<file path="config.mk">
export PLATFORM = asap7
export DESIGN_NAME = labft_checksum_accumulator
export DESIGN_NICKNAME = d
export VERILOG_FILES = /design/src/rtl/labft_checksum_accumulator.sv
export SDC_FILE = /design/constraint.sdc
export NUM_CORES = 1
export LEC_CHECK = 0
export ABC_AREA = 1
export BUFFER_PORTS_ARGS = -buffer_cell BUFx2_ASAP7_75t_R
export CAP_MARGIN = 20
export CORE_MARGIN = 1.5
export CORE_UTILIZATION = 45
export CORNER = TC
export DETAILED_ROUTE_END_ITERATION = 10
export PLACE_DENSITY_LB_ADDON = 0.1
export SKIP_LAST_GASP = 1
export SLEW_MARGIN = 20
export SYNTH_ARGS = -nofsm -noshare
export SYNTH_HDL_FRONTEND = slang
export SYNTH_SLANG_ARGS = --single-unit
</file>
<file path="constraint.sdc">
# times in ps, capacitances in fF
create_clock -name clk -period 1020 [get_ports clk]
set_input_delay 102 -clock clk [delete_from_list [all_inputs] [get_ports clk]]
set_output_delay 102 -clock clk [all_outputs]
set_load 5 [all_outputs]
</file>
<file path="src/rtl/labft_checksum_accumulator.sv">
// Output-side checksum generator for the LABFT systolic array: folds each
// N x N tile of C into four weighted sums (w, x, y, z) with a one-cycle strobe.
module labft_checksum_accumulator #(
  parameter int unsigned arraySize    = 4,
  parameter int unsigned inputBits    = 8,
  parameter int unsigned addressWidth = (arraySize > 1) ? $clog2(arraySize) : 1,
  parameter int unsigned elemWidth    = 2*inputBits + $clog2(arraySize),
  parameter int unsigned accWidth     = 2*inputBits + 3*arraySize
) (
  input  logic                          clk,
  input  logic                          rst,
  input  logic                          valid_row,
  input  logic [arraySize*elemWidth-1:0] row_data,
  output logic                          valid_acc,
  output logic [accWidth-1:0]           w_acc,
  output logic [accWidth-1:0]           x_acc,
  output logic [accWidth-1:0]           y_acc,
  output logic [accWidth-1:0]           z_acc
);

  localparam int unsigned CntW = addressWidth;

  typedef enum logic {IDLE, ACCUM} state_e;

  state_e              state_q;
  logic [CntW-1:0]     cnt_q;
  logic [accWidth-1:0] w_q, x_q, y_q, z_q;
  logic [accWidth-1:0] w_acc_q, x_acc_q, y_acc_q, z_acc_q;
  logic                valid_acc_q;

  logic [accWidth-1:0] elem_c, rs_c, rc_c, r_c;
  logic [accWidth-1:0] w_d, x_d, y_d, z_d;
  logic                last_c;

  // Row reductions and next partial sums; IDLE starts from zero so stale sums never leak.
  always_comb begin
    elem_c = '0;
    rs_c   = '0;
    rc_c   = '0;
    for (int c = 0; c < arraySize; c++) begin
      elem_c = accWidth'(row_data[c*elemWidth +: elemWidth]);
      rs_c   = rs_c + elem_c;
      rc_c   = rc_c + accWidth'(c) * elem_c;
    end
    r_c    = (state_q == IDLE) ? '0 : accWidth'(cnt_q);
    w_d    = ((state_q == IDLE) ? '0 : w_q) + rs_c;
    x_d    = ((state_q == IDLE) ? '0 : x_q) + r_c * rs_c;
    y_d    = ((state_q == IDLE) ? '0 : y_q) + rc_c;
    z_d    = ((state_q == IDLE) ? '0 : z_q) + r_c * rc_c;
    last_c = (state_q == IDLE) ? (arraySize == 1) : (cnt_q == CntW'(arraySize - 1));
  end

  always_ff @(posedge clk) begin
    if (rst) begin
      state_q     <= IDLE;
      cnt_q       <= '0;
      w_q         <= '0;
      x_q         <= '0;
      y_q         <= '0;
      z_q         <= '0;
      w_acc_q     <= '0;
      x_acc_q     <= '0;
      y_acc_q     <= '0;
      z_acc_q     <= '0;
      valid_acc_q <= 1'b0;
    end else begin
      valid_acc_q <= 1'b0;
      if (valid_row) begin
        if (last_c) begin
          w_acc_q     <= w_d;
          x_acc_q     <= x_d;
          y_acc_q     <= y_d;
          z_acc_q     <= z_d;
          valid_acc_q <= 1'b1;
          cnt_q       <= '0;
          state_q     <= IDLE;
        end else begin
          w_q     <= w_d;
          x_q     <= x_d;
          y_q     <= y_d;
          z_q     <= z_d;
          cnt_q   <= cnt_q + CntW'(1);
          state_q <= ACCUM;
        end
      end
    end
  end

  assign valid_acc = valid_acc_q;
  assign w_acc     = w_acc_q;
  assign x_acc     = x_acc_q;
  assign y_acc     = y_acc_q;
  assign z_acc     = z_acc_q;

endmodule

</file>
<file path="asap7_excerpts/config.mk">
# Some lines of asap7/config.mk
# A value set with ?= is a default, which the design's own settings replace.
export DONT_USE_CELLS          = *x1p*_ASAP7* *xp*_ASAP7*
export DONT_USE_CELLS          += SDF* ICG*
export IO_PLACER_H             ?= M4
export IO_PLACER_V             ?= M5
export PLACE_DENSITY ?= 0.60
export MIN_ROUTING_LAYER       ?= M2
export MIN_CLK_ROUTING_LAYER   ?= M4
export MAX_ROUTING_LAYER       ?= M7
</file>
<file path="asap7_excerpts/tech.lef">
# Some lines of asap7/lef/asap7_tech_1x_201209.lef
LAYER M2
  TYPE ROUTING ;
  DIRECTION HORIZONTAL ;
  WIDTH 0.018 ;
  PITCH 0.045 0.036 ;
END M2
LAYER M3
  TYPE ROUTING ;
  DIRECTION VERTICAL ;
  PITCH 0.036 ;
  WIDTH 0.018 ;
END M3
LAYER M4
  TYPE ROUTING ;
  DIRECTION HORIZONTAL ;
  PITCH 0.048 ;
  WIDTH 0.024 ;
END M4
LAYER M5
  TYPE ROUTING ;
  DIRECTION VERTICAL ;
  PITCH 0.048 ;
  WIDTH 0.024 ;
END M5
LAYER M6
  TYPE ROUTING ;
  DIRECTION HORIZONTAL ;
  PITCH 0.064 ;
  WIDTH 0.032 ;
END M6
LAYER M7
  TYPE ROUTING ;
  DIRECTION VERTICAL ;
  PITCH 0.064 ;
  WIDTH 0.032 ;
  TYPE ROUTING ;
  DIRECTION VERTICAL ;
END M7
# Some lines of asap7/lef/asap7sc7p5t_28_R_1x_220121a.lef
SITE asap7sc7p5t
  CLASS CORE ;
  SIZE 0.054 BY 0.270 ;
END asap7sc7p5t
</file>
<file path="asap7_excerpts/setRC.tcl">
# Some lines of asap7/setRC.tcl
# kohm/um and fF/um, for estimates until the routed wires are extracted.
set_layer_rc -layer M2 -resistance 4.62311E-02 -capacitance 1.84542E-01
set_layer_rc -layer M3 -resistance 3.63251E-02 -capacitance 1.53955E-01
set_layer_rc -layer M4 -resistance 2.03083E-02 -capacitance 1.89434E-01
set_layer_rc -layer M5 -resistance 1.93005E-02 -capacitance 1.71593E-01
set_layer_rc -layer M6 -resistance 1.18619E-02 -capacitance 1.76146E-01
set_layer_rc -layer M7 -resistance 1.25311E-02 -capacitance 1.47030E-01
set_wire_rc -signal -resistance 3.23151E-02 -capacitance 1.73323E-01
set_wire_rc -clock -resistance 5.13971E-02 -capacitance 1.44549E-01
</file>
<file path="asap7_excerpts/cells.lib">
/* Excerpt of the cell library that the flow read, with its values unchanged. It holds, for a
   selection of cell families, the type with the most instances after synthesis. Some cells of the
   worst setup path after synthesis are included. Delay tables are given for some arcs of that path.
   Where several tables fit an arc's edges, the slowest sets its delay; tables that set no delay on
   this path are left out. Units and nominal conditions, the same in each file, are given once.
   Other cells, attributes and tables are omitted. */
/* asap7/lib/NLDM/asap7sc7p5t_AO_RVT_TT_nldm_211120.lib.gz */
library (asap7sc7p5t_AO_RVT_TT_nldm_211120) {
  delay_model : table_lookup;
  capacitive_load_unit (1,ff);
  leakage_power_unit : "1pW";
  time_unit : "1ps";
  voltage_unit : "1V";
  nom_temperature : 25;
  nom_voltage : 0.7;
  operating_conditions (PVT_0P7V_25C) {
    process : 1;
    temperature : 25;
    voltage : 0.7;
  }
  cell (AOI21x1_ASAP7_75t_R) {
    area : 0.11664;
    leakage_power () {
      value : 126.959;
    }
    pin (Y) {
      direction : output;
      function : "(!A1 * !B) + (!A2 * !B)";
      max_capacitance : 23.04;
    }
    pin (A1) {
      direction : input;
      capacitance : 1.11252;
    }
    pin (A2) {
      direction : input;
      capacitance : 0.963289;
    }
    pin (B) {
      direction : input;
      capacitance : 1.13437;
    }
  }
}
/* asap7/lib/NLDM/asap7sc7p5t_INVBUF_RVT_TT_nldm_220122.lib.gz */
library (asap7sc7p5t_INVBUF_RVT_TT_nldm_211120) {
  lu_table_template (delay_template_7x7_x1) {
    variable_1 : input_net_transition;
    variable_2 : total_output_net_capacitance;
  }
  cell (INVx1_ASAP7_75t_R) {
    area : 0.04374;
    leakage_power () {
      value : 51.1588;
    }
    pin (Y) {
      direction : output;
      function : "!A";
      max_capacitance : 46.08;
      timing () {
        related_pin : "A";
        timing_sense : negative_unate;
        timing_type : combinational;
        cell_fall (delay_template_7x7_x1) {
          index_1 ("5, 10, 20, 40, 80, 160, 320");
          index_2 ("0.72, 1.44, 2.88, 5.76, 11.52, 23.04, 46.08");
          values ( \
            "6.00518, 8.39622, 13.0781, 22.4237, 41.1426, 78.379, 153.031", \
            "7.71302, 10.1596, 14.8368, 24.1492, 42.761, 80.0613, 154.617", \
            "10.1061, 13.3743, 18.4017, 27.697, 46.399, 83.5346, 158.105", \
            "13.269, 17.8226, 24.5832, 35.049, 53.655, 90.7296, 165.181", \
            "17.3575, 23.7179, 33.1966, 47.1425, 68.0362, 105.158, 179.514", \
            "22.5185, 31.2389, 44.3655, 63.7283, 92.1292, 134.491, 208.906", \
            "28.6074, 40.4989, 58.5851, 85.3283, 124.678, 182.428, 267.697" \
          );
        }
      }
    }
    pin (A) {
      direction : input;
      capacitance : 0.619928;
    }
  }
}
/* asap7/lib/NLDM/asap7sc7p5t_SIMPLE_RVT_TT_nldm_211120.lib.gz */
library (asap7sc7p5t_SIMPLE_RVT_TT_nldm_211120) {
  lu_table_template (delay_template_7x7_x1) {
    variable_1 : input_net_transition;
    variable_2 : total_output_net_capacitance;
  }
  cell (NOR2x1_ASAP7_75t_R) {
    area : 0.08748;
    leakage_power () {
      value : 82.0628;
    }
    pin (Y) {
      direction : output;
      function : "(!A * !B)";
      max_capacitance : 46.08;
    }
    pin (A) {
      direction : input;
      capacitance : 1.00136;
    }
    pin (B) {
      direction : input;
      capacitance : 1.01718;
    }
  }
  cell (XOR2x2_ASAP7_75t_R) {
    area : 0.16038;
    pin (Y) {
      direction : output;
      function : "(A * !B) + (!A * B)";
      max_capacitance : 92.16;
      timing () {
        related_pin : "A";
        timing_sense : negative_unate;
        timing_type : combinational;
        when : "B";
        cell_fall (delay_template_7x7_x1) {
          index_1 ("5, 10, 20, 40, 80, 160, 320");
          index_2 ("1.44, 2.88, 5.76, 11.52, 23.04, 46.08, 92.16");
          values ( \
            "26.1553, 29.153, 34.3167, 43.9281, 62.7325, 100.219, 175.064", \
            "27.7236, 30.7287, 35.8752, 45.5044, 64.2948, 101.799, 176.63", \
            "30.4971, 33.4898, 38.6542, 48.2686, 67.0888, 104.566, 179.404", \
            "34.4458, 37.431, 42.6306, 52.1919, 70.9818, 108.44, 183.289", \
            "39.7311, 42.7322, 47.9061, 57.4874, 76.2791, 113.782, 188.595", \
            "46.8109, 49.8376, 55.0485, 64.6569, 83.4412, 120.873, 195.69", \
            "55.2489, 58.3212, 63.5779, 73.2471, 92.0881, 129.528, 204.379" \
          );
        }
      }
    }
    pin (A) {
      direction : input;
      capacitance : 0.920837;
    }
    pin (B) {
      direction : input;
      capacitance : 0.972031;
    }
  }
}
</file>
Use of the excerpt's cells after synthesis

Cells by type:

| cell             | count | area of all instances (um^2) |
|---|---|---|
| INVx1            | 451   | 19.727 |
| NOR2x1           | 289   | 25.282 |
| AOI21x1          | 266   | 31.026 |
| XOR2x2           | 125   | 20.048 |
| other types (38) | 1485  | 209.602 |
| all cells        | 2616  | 305.684 |

Worst setup path after synthesis, arc by arc

Ideal clock, no wire load.

Path type: in2reg
Input arrival: 102.0 ps

Arc by arc:

| cell    | arc     | edge in and out | slew at the input (ps) | fanout | load (fF) | arc delay (ps) | output arrival (ps) |
|---|---|---|---|---|---|---|---|
| FAx1    | B->CON  | fall->rise      | 0.0                    | 1      | 0.62      | 18.6           | 120.6 |
| FAx1    | CON->SN | rise->fall      | 32.8                   | 1      | 0.62      | 16.1           | 136.8 |
| INVx1   | A->Y    | fall->rise      | 23.4                   | 1      | 1.49      | 16.4           | 153.2 |
| FAx1    | CI->SN  | rise->rise      | 19.2                   | 5      | 4.97      | 114.3          | 267.5 |
| FAx1    | B->SN   | rise->fall      | 141.3                  | 4      | 3.73      | 135.1          | 402.6 |
| AND2x2  | A->Y    | fall->fall      | 89.2                   | 1      | 1.83      | 44.5           | 447.1 |
| FAx1    | A->CON  | fall->rise      | 14.1                   | 2      | 2.96      | 39.9           | 487.1 |
| FAx1    | CON->SN | rise->fall      | 70.4                   | 1      | 2.00      | 32.6           | 519.7 |
| FAx1    | B->CON  | fall->rise      | 47.8                   | 1      | 0.62      | 32.4           | 552.0 |
| INVx1   | A->Y    | rise->fall      | 39.7                   | 3      | 3.55      | 26.9           | 579.0 |
| FAx1    | CI->CON | fall->rise      | 31.7                   | 2      | 1.54      | 33.6           | 612.6 |
| AO21x1  | A2->Y   | rise->rise      | 61.1                   | 2      | 1.43      | 31.5           | 644.1 |
| AND3x1  | A->Y    | rise->rise      | 18.0                   | 1      | 0.59      | 24.8           | 668.9 |
| OR3x1   | A->Y    | rise->rise      | 11.9                   | 2      | 1.40      | 18.4           | 687.3 |
| AO21x1  | A1->Y   | rise->rise      | 15.6                   | 3      | 1.98      | 24.7           | 712.0 |
| AND3x1  | A->Y    | rise->rise      | 21.6                   | 1      | 0.96      | 27.7           | 739.7 |
| AOI21x1 | A2->Y   | rise->fall      | 15.0                   | 3      | 2.64      | 15.8           | 755.5 |
| INVx1   | A->Y    | fall->rise      | 22.3                   | 1      | 1.10      | 14.1           | 769.6 |
| AOI21x1 | A1->Y   | rise->fall      | 15.9                   | 1      | 0.95      | 12.0           | 781.5 |
| OAI21x1 | A2->Y   | fall->rise      | 13.5                   | 3      | 3.12      | 22.0           | 803.6 |
| XOR2x2  | A->Y    | rise->fall      | 36.0                   | 2      | 2.03      | 34.9           | 838.5 |
| AOI21x1 | A2->Y   | fall->rise      | 14.1                   | 1      | 0.56      | 12.0           | 850.4 |

Arrival time: 850.4 ps
Data required time: 998.9 ps
Setup slack: 148.5 ps

==> metrics.txt <==
status finished, final reports clean; share of layout cells above drive strength 1 0.235; Die ar. 845 um^2; total CTS buffers 16; Post-Syn Area 306 um^2; syn_nets 2,809; CTS tree built; CP delay by family, top adder cells; PD cells roughly 4200 nW/um^2; crit-path most repeated cell AOI21x1; Clk Latency, worst-skew pair 88 ps; Pre-antenna DRT Iters 3; Die H 29.1 um; final WL 7.16 mm; syn_area_per_cell 0.117 um^2; CP startpoint kind input port; dominant cells by area after synthesis DFFHQNx1 (22%), AOI21x1 (10%), NOR2x1 (8.3%); Slew headroom 0.285; Final ANT Viol Nets 0; Design Power approximately 1.4 mW; CTS max path bufs 3; Final Max Tran Viols 0; Clk network pwr share 0.169; Leak 274 nW; number of port buffers 187; wire length on M4 slightly below 700 um; sw frac 0.472; Critical Path AT 970 ps; Starting Density 0.453; first-pass GRT wire length between 10 and 15 mm; Post-Synthesis Cells 2,616; gr usage total 0.102; Site Rows 96; Clock transition at path regs 22 ps; final hold viol count 0; required time of the critical path roughly 1100 ps; Post CTS Setup Buffer Count 0; Setup TNS 0 ps; maximum clock frequency approximately 1100 MHz; library cells used by synthesis 42; clk_skew 10.1 ps; footprint of the multi-input gates approximately 210 um^2; Ports around 190; #FFs+latches synth 228; max cap viols 0; H-Tree Depth 1; RSZ-0062 raised after global routing false; drt initial violations 355; Slew @ Worst Pin 229 ps; core area just under 700 um^2; Die Width 29.1 um; largest net degree at the start of global routing 104; RD Place Congestion 0.615; Worst Setup End Kind flip-flop; Synth top area share 0.217; fin crit share 0.887; Seq pwr share 0.223; min Tclk post-route 905 ps; asr flop ratio synth 0; VDD IR max 1450 uV; Post-CTS Hold Fix Bufs 0; clock tree root driver cell BUFx8; drt drc 0; internal power 730 uW; final core utilization 0.489; total gr overflow 0; crit path kind in -> reg; fin nets slightly below 3,000; M2 wire length 3.12 mm; slowest CP cell FAx1; WL M3 around 3.3 mm; final setup fails 0; via count 21,500; DP Area 322 um^2; most frequent cells in the layout INVx1 (448), NOR2x1 (289), AOI21x1 (266), NAND2x1 (264), DFFHQNx1 (227); Design Area, Final about 330 um^2; most common cell after layout, fill and taps aside INVx1; register area share after synthesis 0.217; per-cell routed wire length 2.38 um; YS warnings 1; Hold Path Class in -> reg; Gate power share 0.608; Primary FF master, synth DFFHQNx1; switching power between 600 and 700 uW; crit-path max FO 5; Clock Sinks 228; Layout area overhead 7.91%; number of diodes 0; Via density 7.16; Final HPWL DP 5.84 mm; # fillers 3,712; buffer and inverter count on the worst path 3; CP peak stage delay between 100 and 150 ps; vias in the first global route approximately 20,000; post-synth top area cell DFFHQNx1; Post-CTS Resized 0; flip-flop and latch area 66.5 um^2
[metrics by stage]
step                instances  worst slack [ps]  hold WS (ps)
floorplan                2616               148          51.5
global placement         2977              40.3          53.2
CTS                      3004               121          42.0
global route             3006              77.2          40.1
finish                   3006               115          42.7
detailed placement       2977              31.1          53.3
[path summary, 6_finish.rpt]
check | start | endpoint | slack, ps | depth (start not counted)
setup / recovery | row_data[20] | x_q[27] | 115 | 26
hold / removal | valid_row | state_q | 43 | 2
setup reg to reg | state_q | x_acc[22] | 216 | 21
hold reg to reg | z_acc[9] | z_acc[9] | 53 | 1
[cells by family (layout without fill, tap and decap cells)]
family	Yosys count	in the layout	synth area share
AND/OR/NAND/NOR	771	771	0.234
AO/OA/AOI/OAI	745	745	0.275
buffers and inverters	550	699	0.0879
flip-flops	228	228	0.217
XOR/XNOR	196	196	0.103
adder cells (fa/ha/maj)	126	126	0.0822
[cell usage after synthesis (2+ instances only)]
library cell	count
INVx1	451
NOR2x1	289
AOI21x1	266
NAND2x1	264
DFFHQNx1	228
AO21x1	165
OAI21x1	158
XOR2x2	125
FAx1	118
AND2x2	101
BUFx2	78
XNOR2x2	61
OAI22x1	45
AO22x1	41
OA211x2	40
AND3x1	26
NAND3x1	25
OA21x2	20
OR2x2	18
INVx2	15
OR3x1	13
NAND2x2	11
NOR3x1	10
MAJx2	8
NOR2x2	8
XOR2x1	7
BUFx3	4
AO221x1	3
XNOR2x1	3
AOI221x1	2
AOI22x1	2
[cell type report]
type,instances,share of cell area
clock buffers,21,0.0176
clock inverters,6,0.00482
inverters,467,0.0629
multi-input cells,1838,0.644
flip-flops and latches,228,0.202
well taps,241,0.0213
repair buffers,205,0.0480
[metal layers]
| layer | up-vias | track usage | share of wire |
|---|---|---|---|
| M7 | - | 0 | 0 |
| M6 | 0 | 0 | 0 |
| M4 | 98 | 0.0284 | 0.095 |
| M2 | 12200 | 0.264 | 0.44 |
| M1 | 8319 | - | - |
| M5 | 0 | 0.0103 | 0.014 |
| M3 | 952 | 0.195 | 0.46 |
[sequential cells by signal, summed over array words and instances (netlist names)]
register and count:
z_q 28, y_acc 28, x_acc 28, y_q 28, state_q 1, valid_acc 1, w_q 28, w_acc 28
cnt_q 2, x_q 28, z_acc 28
[power by group through the flow]
stage / logic (mW) / clock network (mW) / registers [mW]
final: 0.841 / 0.234 / 0.309
after floorplan: 0.737 / 0 / 0.317
after CTS: 0.845 / 0.238 / 0.310
after detailed placement: 0.844 / 0 / 0.318
after global routing: 0.885 / 0.246 / 0.310
after global placement: 0.837 / 0 / 0.318
(Power assumes the default switching activity.)
